--- src/rtl/data_mem_ctrl_if.sv ---
// Processor Memory-stage and data-SRAM signal bundle for data_mem_ctrl.
// slave = controller view, master = processor plus SRAM view.
interface data_mem_ctrl_if #(
  parameter int WORD_SIZE     = 16,
  parameter int MEM_ADDR_BITS = 12
);
  logic [WORD_SIZE-1:0]     DataAddr;
  logic                     ReadData;
  logic                     WriteData;
  logic [WORD_SIZE-1:0]     DataOut;
  logic [WORD_SIZE-1:0]     DataIn;
  logic                     DataWaitreq;
  logic [MEM_ADDR_BITS-1:0] mem_addr;
  logic                     mem_rd;
  logic                     mem_wr;
  logic [WORD_SIZE-1:0]     mem_wdata;
  logic [WORD_SIZE-1:0]     mem_rdata;

  modport slave (
    input  DataAddr, ReadData, WriteData, DataOut, mem_rdata,
    output DataIn, DataWaitreq, mem_addr, mem_rd, mem_wr, mem_wdata
  );

  modport master (
    output DataAddr, ReadData, WriteData, DataOut, mem_rdata,
    input  DataIn, DataWaitreq, mem_addr, mem_rd, mem_wr, mem_wdata
  );
endinterface

--- src/rtl/data_mem_ctrl.sv ---
// Data-memory controller: stalls the Memory stage while a fixed-latency SRAM access runs.
// Optional DMC_WRITE_POST_EN adds a one-entry posted-write buffer.
module data_mem_ctrl #(
  parameter int WORD_SIZE     = 16,
  parameter int MEM_ADDR_BITS = 12,
  parameter int MEM_LATENCY   = 2
) (
  input  logic            Clock,
  input  logic            Resetn,
  data_mem_ctrl_if.slave  bus,
  output logic            addr_err
);

  typedef enum logic [1:0] {IDLE, RD_WAIT, DONE} state_e;

  state_e               state_q, state_d;
  logic [3:0]           cnt_q, cnt_d;
  logic [WORD_SIZE-1:0] rdata_q, rdata_d;
  logic                 addr_err_q, addr_err_d;
  logic                 req;
  logic                 in_range;
  logic                 wb_busy;

  assign req      = bus.ReadData | bus.WriteData;
  assign in_range = (bus.DataAddr >> MEM_ADDR_BITS) == '0;
  assign bus.DataIn = rdata_q;
  assign addr_err   = addr_err_q;

`ifdef DMC_WRITE_POST_EN
  logic                     wb_valid_q, wb_valid_d;
  logic [MEM_ADDR_BITS-1:0] wb_addr_q, wb_addr_d;
  logic [WORD_SIZE-1:0]     wb_data_q, wb_data_d;

  assign wb_busy = wb_valid_q;
`else
  assign wb_busy = 1'b0;
`endif

  always_comb begin
    // NOTE: every output of this block gets a default first so no path can infer a latch.
    state_d         = state_q;
    cnt_d           = cnt_q;
    rdata_d         = rdata_q;
    addr_err_d      = addr_err_q;
    bus.DataWaitreq = 1'b0;
    bus.mem_rd      = 1'b0;
    bus.mem_wr      = 1'b0;
    bus.mem_addr    = bus.DataAddr[MEM_ADDR_BITS-1:0];
    bus.mem_wdata   = bus.DataOut;
`ifdef DMC_WRITE_POST_EN
    wb_valid_d = 1'b0;
    wb_addr_d  = wb_addr_q;
    wb_data_d  = wb_data_q;
    // A buffered write always drains in the cycle right after it was accepted.
    if (wb_valid_q) begin
      bus.mem_wr    = 1'b1;
      bus.mem_addr  = wb_addr_q;
      bus.mem_wdata = wb_data_q;
    end
`endif

    unique case (state_q)
      IDLE: begin
        if (req) begin
          bus.DataWaitreq = 1'b1;
          if (bus.ReadData && wb_busy) begin
            state_d = IDLE;
          end else if (!in_range) begin
            // Out-of-range: no SRAM traffic, reads return zero, writes vanish.
            addr_err_d = 1'b1;
            if (bus.ReadData) rdata_d = '0;
            state_d = DONE;
          end else if (bus.ReadData) begin
            bus.mem_rd = 1'b1;
            cnt_d      = 4'(MEM_LATENCY - 1);
            state_d    = RD_WAIT;
          end else begin
`ifdef DMC_WRITE_POST_EN
            bus.DataWaitreq = 1'b0;
            wb_valid_d      = 1'b1;
            wb_addr_d       = bus.DataAddr[MEM_ADDR_BITS-1:0];
            wb_data_d       = bus.DataOut;
`else
            bus.mem_wr = 1'b1;
            state_d    = DONE;
`endif
          end
        end
      end
      RD_WAIT: begin
        bus.DataWaitreq = 1'b1;
        if (cnt_q == '0) begin
          rdata_d = bus.mem_rdata;
          state_d = DONE;
        end else begin
          cnt_d = cnt_q - 4'd1;
        end
      end
      DONE:    state_d = IDLE;
      default: state_d = IDLE;
    endcase

    // While held in reset the stall simply mirrors the request and nothing reaches the SRAM.
    if (!Resetn) begin
      bus.mem_rd      = 1'b0;
      bus.mem_wr      = 1'b0;
      bus.DataWaitreq = req;
    end
  end

  always_ff @(posedge Clock or negedge Resetn) begin
    if (!Resetn) begin
      state_q    <= IDLE;
      cnt_q      <= '0;
      rdata_q    <= '0;
      addr_err_q <= 1'b0;
    end else begin
      // NOTE: registers update with non-blocking assignments so every flop samples pre-edge values.
      state_q    <= state_d;
      cnt_q      <= cnt_d;
      rdata_q    <= rdata_d;
      addr_err_q <= addr_err_d;
    end
  end

`ifdef DMC_WRITE_POST_EN
  always_ff @(posedge Clock or negedge Resetn) begin
    if (!Resetn) begin
      wb_valid_q <= 1'b0;
      wb_addr_q  <= '0;
      wb_data_q  <= '0;
    end else begin
      wb_valid_q <= wb_valid_d;
      wb_addr_q  <= wb_addr_d;
      wb_data_q  <= wb_data_d;
    end
  end
`endif

endmodule
--- src/flat_wrapper.sv ---
// flat-port wrapper written by rule: the top's interface ports become plain ports
module data_mem_ctrl_flat 
#(
  parameter int WORD_SIZE     = 16,
  parameter int MEM_ADDR_BITS = 12,
  parameter int MEM_LATENCY   = 2
)
  (Clock, Resetn, addr_err, bus_DataAddr, bus_ReadData, bus_WriteData, bus_DataOut, bus_mem_rdata, bus_DataIn, bus_DataWaitreq, bus_mem_addr, bus_mem_rd, bus_mem_wr, bus_mem_wdata);
  data_mem_ctrl_if #(.WORD_SIZE(WORD_SIZE), .MEM_ADDR_BITS(MEM_ADDR_BITS)) bus_i ();
  input  logic Clock;
  input  logic Resetn;
  output logic addr_err;
  input wire logic [$bits(bus_i.DataAddr)-1:0] bus_DataAddr;
  input wire logic [$bits(bus_i.ReadData)-1:0] bus_ReadData;
  input wire logic [$bits(bus_i.WriteData)-1:0] bus_WriteData;
  input wire logic [$bits(bus_i.DataOut)-1:0] bus_DataOut;
  input wire logic [$bits(bus_i.mem_rdata)-1:0] bus_mem_rdata;
  output wire logic [$bits(bus_i.DataIn)-1:0] bus_DataIn;
  output wire logic [$bits(bus_i.DataWaitreq)-1:0] bus_DataWaitreq;
  output wire logic [$bits(bus_i.mem_addr)-1:0] bus_mem_addr;
  output wire logic [$bits(bus_i.mem_rd)-1:0] bus_mem_rd;
  output wire logic [$bits(bus_i.mem_wr)-1:0] bus_mem_wr;
  output wire logic [$bits(bus_i.mem_wdata)-1:0] bus_mem_wdata;
  assign bus_i.DataAddr = bus_DataAddr;
  assign bus_i.ReadData = bus_ReadData;
  assign bus_i.WriteData = bus_WriteData;
  assign bus_i.DataOut = bus_DataOut;
  assign bus_i.mem_rdata = bus_mem_rdata;
  assign bus_DataIn = bus_i.DataIn;
  assign bus_DataWaitreq = bus_i.DataWaitreq;
  assign bus_mem_addr = bus_i.mem_addr;
  assign bus_mem_rd = bus_i.mem_rd;
  assign bus_mem_wr = bus_i.mem_wr;
  assign bus_mem_wdata = bus_i.mem_wdata;
  data_mem_ctrl #(.WORD_SIZE(WORD_SIZE), .MEM_ADDR_BITS(MEM_ADDR_BITS), .MEM_LATENCY(MEM_LATENCY)) u_core (.Clock(Clock), .Resetn(Resetn), .bus(bus_i), .addr_err(addr_err));
endmodule
--- config.mk ---
export PLATFORM = ihp-sg13g2
export DESIGN_NAME = data_mem_ctrl_flat
export DESIGN_NICKNAME = d
export VERILOG_FILES = /design/src/rtl/data_mem_ctrl_if.sv /design/src/rtl/data_mem_ctrl.sv /design/src/flat_wrapper.sv
export SDC_FILE = /design/constraint.sdc
export NUM_CORES = 1
export LEC_CHECK = 0
export ABC_AREA = 1
export BUFFER_PORTS_ARGS = -buffer_cell sg13g2_buf_2
export CAP_MARGIN = 25
export CORE_MARGIN = 24
export CORE_UTILIZATION = 40
export DETAILED_ROUTE_END_ITERATION = 10
export GPL_TIMING_DRIVEN = 0
export PLACE_DENSITY = 0.78
export SLEW_MARGIN = 20
export SYNTH_ARGS = -nofsm -noshare
export SYNTH_HDL_FRONTEND = slang
export SYNTH_SLANG_ARGS = --single-unit
--- constraint.sdc ---
create_clock -name Clock -period 0.9 [get_ports Clock]
set_input_delay 0.135 -clock Clock [delete_from_list [all_inputs] [get_ports Clock]]
set_output_delay 0.135 -clock Clock [all_outputs]
set_load 0.02 [all_outputs]
==> results of run 1 <==
-- kinds of logic after synthesis --
group | count (synthesis) | share of synthesized area (%)
buffers and inverters | 44 | 13.7
xor gates and xnor gates | 1 | 0.601
DFF | 23 | 46.7
AOI/OAI and AO/OA | 8 | 3.01
and+or+nand+nor | 99 | 36.0
-- power by group through the flow --
stage | registers [mW] | clock network (mW) | logic [mW]
floorplan | 1.48 | 0 | 0.219
global placement | 1.48 | 0 | 0.351
detailed placement | 1.48 | 0 | 0.367
CTS | 1.47 | 0.427 | 0.436
global route | 1.47 | 0.479 | 0.497
finish | 1.47 | 0.424 | 0.461
-- state kept, by name (all words and copies together), names as in the netlist --
signal,cells
u_core.state_q,2
u_core.addr_err,1
u_core.cnt_q,4
u_core.bus.DataIn,16
-- layout make-up --
type | count | share of cell area (%)
Sequential cell | 23 | 31.0
Inverter | 10 | 1.64
Timing Repair Buffer | 105 | 28.7
Multi-Input combinational cell | 108 | 28.4
Buffer | 33 | 8.15
Clock buffer | 5 | 1.99
Clock inverter | 1 | 0.149
-- worst max-delay path, cell delays in order, from the launching register on --
cell and delay [ns]:
dfrbpq_2 0.19, inv_2 0.03, nor2_2 0.10, buf_1 0.10, nand3_1 0.08, buf_4 0.11, nand2_2 0.06, buf_8 0.09
buf_16 0.07, nand2_2 0.05, nand2_2 0.03
-- Yosys cell counts (2+ instances only) --
| cell | n | area [sq um] |
|---|---|---|
| nand2_1 | 34 | 247 |
| buf_1 | 30 | 218 |
| dfrbpq_1 | 23 | 1130 |
| nand3_1 | 22 | 200 |
| nor2b_1 | 17 | 154 |
| nand2_2 | 14 | 152 |
| inv_1 | 8 | 43.5 |
| nor2_1 | 6 | 43.5 |
| o21ai_1 | 5 | 45.4 |
| a21oi_1 | 3 | 27.2 |
| buf_2 | 2 | 18.1 |
| inv_2 | 2 | 14.5 |
| nor3_1 | 2 | 18.1 |
| nor3_2 | 2 | 32.7 |
-- metrics by stage --
stage | total power, mW | worst slack (ns) | util [%] | area (sq um)
finish | 2.35 | -0.143 | 65.8 | 3650
floorplan | 1.70 | 0.0356 | - | 2410
global placement | 1.83 | -0.118 | 55.1 | 3060
detailed placement | 1.85 | -0.320 | 56.4 | 3130
CTS | 2.33 | -0.178 | 64.3 | 3570
global route | 2.45 | -0.202 | 65.8 | 3650
-- timing repair --
| action | 4_1_cts | 5_1_grt |
|---|---|---|
| setup buffers | 28 | 5 |
| hold buffers | 0 | 0 |
| gates resized for setup | 30 | 27 |
| pin swaps | 8 | 4 |
| setup endpoints to repair | 20 | 25 |
-- metal layers --
metal	vias to the layer above	wire, um
Metal1	767	-
Metal2	612	4550
Metal3	42	2880
Metal4	2	138
Metal5	-	3
-- worst min-delay path by stage --
stage,startpoint,endpoint,cells past startpoint
after floorplan,Resetn,u_core.addr_err$_DFFE_PN0P_,0
after global placement,u_core.addr_err$_DFFE_PN0P_,u_core.addr_err$_DFFE_PN0P_,2
after CTS,bus_mem_rdata[3],u_core.bus.DataIn[3]$_DFFE_PN0P_,4
after detailed placement,u_core.addr_err$_DFFE_PN0P_,u_core.addr_err$_DFFE_PN0P_,2
final,bus_mem_rdata[13],u_core.bus.DataIn[13]$_DFFE_PN0P_,4
after global routing,bus_mem_rdata[0],u_core.bus.DataIn[0]$_DFFE_PN0P_,4
==> load_flow_metrics.sql, run 1 <==
INSERT INTO impl_metrics (metric_group, metric, value, unit) VALUES
('cells_and_area', 'antenna_cell_count', '0', ''),
('power_and_ir_drop', 'power.share.switching', '20.5', '%'),
('grt', 'grt_util_all_layers', '6.03', '%'),
('placed_design', 'place_hpwl', '5.68', 'mm'),
('sta', 'min_period', '1.04', 'ns'),
('cts', 'tritoncts', 'done', ''),
('power_and_ir_drop', 'p_sw', '482', 'uW'),
('cts', 'number_of_buffers_added_by_the_clock_tree_synthesis_step', '5', ''),
('cells_and_area', 'synthToLayoutAreaGrowth', '51.2', '%'),
('power_and_ir_drop', 'power.clock.fraction', '18.0', '%'),
('detailed_routing', 'num_vias', '1423', ''),
('grt', 'grt_start_max_net_pins', '9', ''),
('sta', 'pins_over_their_fanout_limit', '0', ''),
('detailed_routing', 'viasPerCell', '4.99', ''),
('critical_path', 'worst_ep_required_time', '0.97', 'ns'),
('critical_path', 'rr_startpoint', 'u_core.state_q[0]$_DFFE_PN0P_', ''),
('cells_and_area', 'final_cell_mix', 'buf_2 (76), buf_1 (48), nand2_2 (31)', ''),
('logic_synthesis', 'postSynthNetCount', '227', ''),
('cts', 'clkSinkCount', '23', ''),
('floorplan', 'placementRows', '19', ''),
('cells_and_area', 'multi_input_area', '0.00104', 'sq mm'),
('grt', 'grt_util_metal4', '0', '%'),
('placed_design', 'port-buffer-count', '71', ''),
('grt', 'first_global_vias', '1459', ''),
('power_and_ir_drop', 'seqPwrFrac', '62.4', '%'),
('grt', 'grt_pass1_wl', '10.3', 'mm'),
('cts', 'cts_root_buffer', 'buf_4', ''),
('critical_path', 'timing.setup.critical_path_class', 'register to register', ''),
('critical_path', 'worst-path-max-fanout', '8', ''),
('sta', 'timing.fmax', '959', 'MHz'),
('logic_synthesis', 'synth.lib_cells_used.distinct', '19', ''),
('logic_synthesis', 'syn_inst', '175', ''),
('grt', 'globalRoute.totalOverflow', '0', ''),
('sta', 'post-route-worst-setup-slack', '-0.143', 'ns'),
('floorplan', 'fp.dieH', '126', 'um'),
('critical_path', 'element_type_at_the_critical_path_start', 'register', ''),
('power_and_ir_drop', 'cell_internal_pwr', '1.87', 'mW'),
('logic_synthesis', 'cell_area_synth', '0.00241', 'sq mm'),
('critical_path', 'timing.reg2reg.worst_path_depth', '10', ''),
('sta', 'timing_worst_slew_pin_value', '0.215', 'ns'),
('power_and_ir_drop', 'power_density', '645', 'mW/mm^2'),
('logic_synthesis', 'yosysWarnings', '1', ''),
('cells_and_area', 'finish.cell_count_without_fillers', '285', ''),
('min_path', 'min_path_type', 'input port to register', ''),
('power_and_ir_drop', 'power.static_leakage', '145', 'nW'),
('cells_and_area', 'drive_gt1_share', '48.4', '%'),
('detailed_routing', 'detail_route.first_pass.iterations', '4', ''),
('run_status', 'violations_in_the_final_reports', 'negative setup slack', ''),
('placed_design', 'gp_routability_congestion', '0.574', ''),
('sta', 'setup_tns', '-1.93', 'ns'),
('floorplan', 'well_tap_count', '0', ''),
('floorplan', 'number_of_ports_placed_on_the_die_boundary', '100', ''),
('floorplan', 'core-area', '0.00555', 'sq mm'),
('detailed_routing', 'drtAntennaViolNets', '0', ''),
('placed_design', 'placed_cells', '256', ''),
('sta', 'rsz0062_at_grt', 'yes', ''),
('power_and_ir_drop', 'comb_power_share', '19.6', '%'),
('power_and_ir_drop', 'vdd_drop_max', '0.00408', 'V'),
('sta', 'final_max_slew_viol_count', '0', ''),
('cts', 'ctsHtreeMaxLevel', '2', ''),
('grt', 'antenna_found_initial', '0', ''),
('sta', 'finalSetupViolCount', '22', ''),
('sta', 'finalHoldWorstSlack', '0.169', 'ns'),
('logic_synthesis', 'synthesis.area_per_instance', '13.8', 'sq um'),
('floorplan', 'die_x', '126', 'um'),
('cts', 'clockBufferDepth', '2', ''),
('detailed_routing', 'drc', '0', ''),
('detailed_routing', 'wl_per_cell', '26.6', 'um'),
('cells_and_area', 'final.fill_count', '291', ''),
('run_status', 'outcome', 'complete, but fails checks', ''),
('critical_path', 'arrival', '1.11', 'ns');
Note: power is estimated with default switching activity, not from simulation.
==> run 2, diff against run 1 <==
ABC_CLOCK_PERIOD_IN_PS = 900   (was not set)
PLACE_DENSITY = 0.77   (was 0.78)
==> run 2 against run 1 <==
Final area shrank 0.99%. Register-to-register slack better by 0.03 ns. First-iteration DRC count fell by 27%. Final cell count down 0.35%. Total power up 0.74%. Non-clock buffer count shrank 1. Core utilization decreased by 0.65 points. Worst hold slack better by 0.0054 ns. Clock skew about the same. Combinational power is 3% higher. Sequential power about the same. The run still ends with negative setup slack unresolved. Critical path type is now register to output pin.
==> load_flow_metrics.sql, run 2 (synthesized netlist as in run 1, its figures left out) <==
INSERT INTO impl_metrics (metric_group, metric, value, unit) VALUES
('floorplan', 'die_footprint', '0.0158', 'sq mm'),
('sta', 'min_period', '1.04', 'ns'),
('sta', 'report.final.hold_viol_count', '0', ''),
('power_and_ir_drop', 'power_density', '656', 'mW/mm^2'),
('sta', 'finalSetupViolCount', '23', ''),
('critical_path', 'timing.setup.critical_path_class', 'register to output pin', ''),
('floorplan', 'core-area', '0.00555', 'sq mm'),
('floorplan', 'number_of_ports_placed_on_the_die_boundary', '100', ''),
('floorplan', 'well_tap_count', '0', ''),
('critical_path', 'kind_of_capture_point_of_the_worst_setup_path', 'output pin', ''),
('cts', 'cts_root_buffer', 'buf_4', ''),
('critical_path', 'element_type_at_the_critical_path_start', 'register', ''),
('detailed_routing', 'detail_route.first_pass.iterations', '4', ''),
('placed_design', 'place_hpwl', '5.57', 'mm'),
('detailed_routing', 'wl_per_cell', '25.3', 'um'),
('detailed_routing', 'drtAntennaViolNets', '0', ''),
('placed_design', 'gp_routability_congestion', '0.577', ''),
('sta', 'timing.fmax', '962', 'MHz'),
('sta', 'rsz0062_at_grt', 'yes', ''),
('cells_and_area', 'final_cell_mix', 'buf_2 (78), buf_1 (47), nand2_2 (31)', ''),
('sta', 'timing_worst_slew_pin_value', '0.214', 'ns'),
('detailed_routing', 'num_vias', '1402', ''),
('floorplan', 'die_x', '126', 'um'),
('critical_path', 'crit_family', 'simple AND/OR/NAND/NOR gates', ''),
('cts', 'clkSinkCount', '23', ''),
('cts', 'clockBufferDepth', '2', ''),
('cells_and_area', 'final_common_cell', 'buf_2', ''),
('sta', 'finalClockSkew', '0.00585', 'ns'),
('critical_path', 'arrival', '0.90', 'ns'),
('grt', 'antenna_found_initial', '0', ''),
('cts', 'number_of_buffers_added_by_the_clock_tree_synthesis_step', '5', ''),
('grt', 'grt_util_all_layers', '6.01', '%'),
('cts', 'tritoncts', 'done', ''),
('cells_and_area', 'final_nets', '337', ''),
('detailed_routing', 'aggregate_routed_wire_length', '7.19', 'mm'),
('cts', 'worst_setup_hold_path_clk_slew', '0.05', 'ns'),
('placed_design', 'port-buffer-count', '71', ''),
('cells_and_area', 'drive_gt1_share', '48.2', '%'),
('cts', 'ctsHtreeMaxLevel', '2', ''),
('job', 'maxCapViolCount', '0', ''),
('sta', 'slew_headroom', '91.5', '%'),
('floorplan', 'fp.dieH', '126', 'um'),
('sta', 'pins_over_their_fanout_limit', '0', ''),
('critical_path', 'critical_path.cell_chain', 'buf_1 -> nor3_2 -> nand2_2 -> nor2_1 -> buf_2', ''),
('critical_path', 'max_stage_delay', '0.20', 'ns'),
('min_path', 'min_path_type', 'input port to register', ''),
('critical_path', 'critical_path_buf_inv_count', '2', ''),
('placed_design', 'pre_cts_ws', '-0.317', 'ns'),
('critical_path', 'r2r_slack', '-0.11', 'ns'),
('grt', 'globalRoute.totalOverflow', '0', ''),
('power_and_ir_drop', 'power.static_leakage', '150', 'nW'),
('detailed_routing', 'drt_iter0_markers', '52', ''),
('floorplan', 'placementRows', '19', ''),
('sta', 'period_utilization_post_route', '115', '%'),
('critical_path', 'slowest_stage', 'dfrbpq_2', ''),
('sta', 'post-route-worst-setup-slack', '-0.139', 'ns'),
('cts', 'worstSkewPairLatency', '0.19', 'ns'),
('cells_and_area', 'synthToLayoutAreaGrowth', '49.7', '%'),
('cells_and_area', 'antenna_cell_count', '0', ''),
('run_status', 'outcome', 'complete, but fails checks', ''),
('sta', 'final_max_slew_viol_count', '0', ''),
('sta', 'finalHoldWorstSlack', '0.174', 'ns'),
('detailed_routing', 'viasPerCell', '4.94', ''),
('critical_path', 'worst_ep_required_time', '0.76', 'ns'),
('grt', 'grt_pass1_wl', '10.4', 'mm'),
('floorplan', 'floorplan.initialDensity', '43.5', '%'),
('cells_and_area', 'number_of_flip_flops_in_the_largest_register', '16', ''),
('run_status', 'violations_in_the_final_reports', 'negative setup slack', ''),
('grt', 'grt_start_max_net_pins', '9', ''),
('power_and_ir_drop', 'vdd_drop_max', '0.00819', 'V'),
('detailed_routing', 'drc', '0', ''),
('cells_and_area', 'finalCoreUtilization', '65.1', '%'),
('cells_and_area', 'final.fill_count', '283', ''),
('grt', 'first_global_vias', '1459', ''),
('critical_path', 'worst-path-max-fanout', '3', '');
run 2: cell count changes in the layout (fill, tap and decap cells not counted), sizes merged:
cell / delta
buf: -1
run 2: final cells by class:
type	instances	area, sq um	area share (%)
clock inverters	1	5.44	0.151
flip-flops and latches	23	1130	31.3
repair buffers	104	1030	28.4
plain buffers	33	283	7.83
clock buffers	5	72.6	2.01
multi-input cells	108	1030	28.6
inverters	10	63.5	1.76
run 2: final timing paths:
path / from / depth (start not counted) / to
worst max-delay path: u_core.state_q[0]$_DFFE_PN0P_ / 5 / bus_mem_rd
worst min-delay path: bus_mem_rdata[3] / 4 / u_core.bus.DataIn[3]$_DFFE_PN0P_
worst max register to register: u_core.state_q[0]$_DFFE_PN0P_ / 7 / u_core.bus.DataIn[11]$_DFFE_PN0P_
worst min register to register: u_core.addr_err$_DFFE_PN0P_ / 2 / u_core.addr_err$_DFFE_PN0P_
max in group asynchronous: Resetn / 3 / u_core.bus.DataIn[0]$_DFFE_PN0P_
min in group asynchronous: Resetn / 3 / u_core.addr_err$_DFFE_PN0P_
run 2: worst reg2reg max path, stage by stage, from the launching register on:
cell and delay, ns:
dfrbpq_2 0.20, buf_1 0.09, nor3_2 0.14, nand2_2 0.12, buf_2 0.11, buf_4 0.10, nand3_1 0.07, nand2_2 0.05
run 2: power by group:
group | total [mW] | internal [mW] | switching [mW]
clock network | 0.424 | 0.208 | 0.216
logic | 0.476 | 0.242 | 0.234
registers | 1.47 | 1.43 | 0.0385
total | 2.37 | 1.88 | 0.488
run 2: per-stage QoR:
stage	area [sq um]	setup TNS (ns)	std cells	total power, mW
2_1_floorplan	2410	0	175	1.70
3_3_place_gp	3060	-0.741	246	1.83
3_5_place_dp	3130	-3.60	256	1.85
4_1_cts	3600	-1.49	287	2.35
5_1_grt	3610	-3.01	284	2.45
6_report	3610	-1.64	284	2.37
run 2: routing by layer:
layer   wire [um]  share of wire (%)  vias to the layer above  global-route usage [%]
Metal1          -                  -                      766                       -
Metal3       2950                 41                       36                    8.97
Metal2       4030                 56                      600                    15.9
Metal4        214                3.0                        0                       0
Metal5          0                  0                        -                       0
run 2: repair_timing:
item                                   CTS  global route
pin swaps                                6             8
setup endpoints to repair               19            25
resized for setup                       35            22
hold buffers                             0             0
setup buffers                           27             4
endpoints found under the hold margin    0             0
==> run 3, diff against run 2 <==
CORE_UTILIZATION = 35   (was 40)
GPL_ROUTABILITY_DRIVEN = 0   (was not set)
PLACE_DENSITY = 0.69   (was 0.77)
==> run 3 against run 2 <==
Sequential power about the same. Clock skew increased by 0.0020 ns. Register-to-register slack improved by 0.03 ns. Final cell count decreased by 1.1%. The flow still finishes with violations (negative setup slack). Global-route usage decreased by 0.63 points. Via count decreased by 0.93%. Sequential share of layout area increased by 0.35 points. Non-clock buffer count decreased by 3. Critical path type is now register to register. Maximum frequency increased by 5.8%. Critical path depth increased by 5. Clock-buffer cell count unchanged.
==> load_flow_metrics.sql, run 3 (synthesized netlist as in run 1, its figures left out) <==
INSERT INTO impl_metrics (metric_group, metric, value, unit) VALUES
('sta', 'finalSetupViolCount', '24', ''),
('cts', 'ctsHtreeMaxLevel', '2', ''),
('floorplan', 'die_x', '131', 'um'),
('critical_path', 'worst_path_most_repeated_cell', 'nand2_2', ''),
('critical_path', 'r2r_slack', '-0.08', 'ns'),
('cells_and_area', 'antenna_cell_count', '0', ''),
('critical_path', 'kind_of_capture_point_of_the_worst_setup_path', 'register', ''),
('critical_path', 'timing.setup.critical_path_class', 'register to register', ''),
('grt', 'grt_start_max_net_pins', '9', ''),
('detailed_routing', 'route.top_layer_used', 'Metal4', ''),
('power_and_ir_drop', 'seqPwrFrac', '60.6', '%'),
('power_and_ir_drop', 'design_power_total', '2.40', 'mW'),
('placed_design', 'dpl_cell_area', '0.00313', 'sq mm'),
('detailed_routing', 'metal4_wirelength', '222', 'um'),
('sta', 'min_period', '0.982', 'ns'),
('placed_design', 'place_hpwl', '5.62', 'mm'),
('cells_and_area', 'number_of_flip_flops_in_the_largest_register', '16', ''),
('detailed_routing', 'viasPerCell', '4.94', ''),
('power_and_ir_drop', 'comb_power_share', '21.6', '%'),
('sta', 'post-route-worst-setup-slack', '-0.0819', 'ns'),
('sta', 'period_utilization_post_route', '109', '%'),
('grt', 'grt_pass1_wl', '10.1', 'mm'),
('grt', 'globalRoute.totalOverflow', '0', ''),
('cts', 'worst_setup_hold_path_clk_slew', '0.05', 'ns'),
('detailed_routing', 'drt_iter0_markers', '56', ''),
('critical_path', 'timing.reg2reg.worst_path_depth', '10', ''),
('critical_path', 'worst_ep_required_time', '0.97', 'ns'),
('sta', 'report.final.hold_viol_count', '0', ''),
('detailed_routing', 'wl_per_cell', '25.6', 'um'),
('cts', 'tritoncts', 'done', ''),
('cts', 'cts_hold_buffers', '0', ''),
('detailed_routing', 'aggregate_routed_wire_length', '7.21', 'mm'),
('critical_path', 'arrival', '1.06', 'ns'),
('floorplan', 'core-area', '0.00659', 'sq mm'),
('critical_path', 'max_stage_delay', '0.20', 'ns'),
('cells_and_area', 'finish.cell_count_without_fillers', '281', ''),
('floorplan', 'die_footprint', '0.0172', 'sq mm'),
('sta', 'timing.fmax', '1020', 'MHz'),
('detailed_routing', 'detail_route.first_pass.iterations', '4', ''),
('sta', 'rsz0062_at_grt', 'yes', ''),
('critical_path', 'worst-path-max-fanout', '8', ''),
('grt', 'antenna_found_initial', '0', ''),
('critical_path', 'r2r-end', 'u_core.bus.DataIn[11]$_DFFE_PN0P_', ''),
('cells_and_area', 'final_nets', '334', ''),
('min_path', 'min_to', 'u_core.bus.DataIn[5]$_DFFE_PN0P_', ''),
('power_and_ir_drop', 'power_density', '671', 'mW/mm^2'),
('grt', 'grt_util_all_layers', '5.38', '%'),
('run_status', 'violations_in_the_final_reports', 'negative setup slack', ''),
('cells_and_area', 'drive_gt1_share', '49.1', '%'),
('sta', 'final_max_slew_viol_count', '0', ''),
('critical_path', 'slowest_stage', 'dfrbpq_2', ''),
('sta', 'timing_worst_slew_pin_value', '0.231', 'ns'),
('floorplan', 'floorplan.initialDensity', '36.6', '%'),
('placed_design', 'placed_cells', '256', ''),
('run_status', 'outcome', 'complete, but fails checks', ''),
('cts', 'number_of_buffers_added_by_the_clock_tree_synthesis_step', '5', ''),
('cells_and_area', 'final_common_cell', 'buf_2', ''),
('cts', 'clockBufferDepth', '2', ''),
('cells_and_area', 'design_area', '0.00357', 'sq mm'),
('detailed_routing', 'detailroute.wirelength.metal3', '3.27', 'mm'),
('cts', 'clkSinkCount', '23', ''),
('min_path', 'holdCritStartpoint', 'bus_mem_rdata[5]', ''),
('floorplan', 'placementRows', '21', ''),
('cells_and_area', 'synthToLayoutAreaGrowth', '48.0', '%'),
('floorplan', 'number_of_ports_placed_on_the_die_boundary', '100', ''),
('power_and_ir_drop', 'power.share.switching', '20.9', '%'),
('power_and_ir_drop', 'power.clock.fraction', '17.9', '%'),
('critical_path', 'rr_startpoint', 'u_core.state_q[0]$_DFFE_PN0P_', ''),
('grt', 'first_global_vias', '1446', ''),
('sta', 'pins_over_their_fanout_limit', '0', ''),
('floorplan', 'well_tap_count', '0', ''),
('power_and_ir_drop', 'p_sw', '502', 'uW'),
('min_path', 'min_path_type', 'input port to register', ''),
('critical_path', 'critical_path.cell_chain', 'inv_2 -> nor2_2 -> buf_2 -> nand3_1 -> buf_4 -> nand2_2 -> buf_8 -> buf_16 -> nand2_2 -> nand2_1', ''),
('critical_path', 'element_type_at_the_critical_path_start', 'register', ''),
('min_path', 'min_delay_path_depth', '4', ''),
('placed_design', 'port-buffer-count', '71', ''),
('sta', 'slew_headroom', '90.8', '%'),
('power_and_ir_drop', 'cell_internal_pwr', '1.90', 'mW'),
('floorplan', 'fp.dieH', '131', 'um'),
('job', 'maxCapViolCount', '0', ''),
('power_and_ir_drop', 'vdd_drop_max', '0.00856', 'V'),
('detailed_routing', 'drc', '0', ''),
('detailed_routing', 'num_vias', '1389', ''),
('power_and_ir_drop', 'power.static_leakage', '211', 'nW'),
('sta', 'finalClockSkew', '0.00782', 'ns'),
('detailed_routing', 'detail_route.wirelength.metal2', '3.72', 'mm'),
('placed_design', 'pre_cts_ws', '-0.334', 'ns'),
('cells_and_area', 'final_cell_mix', 'buf_2 (79), buf_1 (45), nand2_2 (32)', ''),
('cts', 'cts_root_buffer', 'buf_4', ''),
('detailed_routing', 'drtAntennaViolNets', '0', ''),
('cts', 'worstSkewPairLatency', '0.19', 'ns');
==> run 3: area by class of cell <==
class / count / area [sq um]
Clock buffer: 5 / 72.6
Clock inverter: 1 / 5.44
Inverter: 10 / 59.9
Fill cell: 390 / 3020
Timing Repair Buffer: 101 / 982
Buffer: 33 / 283
Multi-Input combinational cell: 108 / 1040
Sequential cell: 23 / 1130
==> run 3: power groups by stage <==
stage / Sequential, mW / Combinational [mW] / Clock [mW]
global placement: 1.48 / 0.353 / 0
finish: 1.45 / 0.518 / 0.429
detailed placement: 1.48 / 0.369 / 0
global route: 1.45 / 0.557 / 0.482
floorplan: 1.48 / 0.219 / 0
CTS: 1.45 / 0.459 / 0.443
==> run 3: how the worst max path moves through the flow <==
stage                                  start                                end  slack, ns  cells after the start
6_report       u_core.state_q[0]$_DFFE_PN0P_  u_core.bus.DataIn[11]$_DFFE_PN0P_      -0.08                     10
5_1_grt        u_core.state_q[0]$_DFFE_PN0P_                         bus_mem_wr      -0.16                      5
4_1_cts        u_core.state_q[0]$_DFFE_PN0P_                    bus_DataWaitreq      -0.13                      7
3_5_place_dp   u_core.state_q[0]$_DFFE_PN0P_  u_core.bus.DataIn[11]$_DFFE_PN0P_      -0.33                      9
3_3_place_gp                          Resetn                         bus_mem_wr      -0.13                      4
2_1_floorplan  u_core.state_q[0]$_DFFE_PN0P_                    bus_DataWaitreq       0.04                      5
==> run 3: per-layer routing <==
layer | track usage (%) | vias to the layer above
Metal5 | 0 | -
Metal4 | 0 | 0
Metal3 | 9.38 | 34
Metal2 | 12.5 | 600
Metal1 | - | 755
==> run 3: worst max-delay path: cells and delay by family, from the launching register on <==
family,cells,cell delay [ns]
buffers and inverters,5,0.39
AND/OR/NAND/NOR,5,0.27
flip-flops,1,0.20
==> run 3: metrics by stage <==
stage	utilization, %	setup TNS (ns)	hold WS (ns)
floorplan	-	0	0.232
global placement	46.4	-0.993	0.270
detailed placement	47.5	-4.10	0.275
CTS	53.4	-1.19	0.158
global route	54.2	-2.73	0.151
finish	54.2	-1.20	0.165
==> run 3: what timing repair did <==
action | 4_1_cts | 5_1_grt
gates resized for setup | 36 | 17
pin swaps | 9 | 7
setup buffers | 19 | 7
setup endpoints to repair | 21 | 25
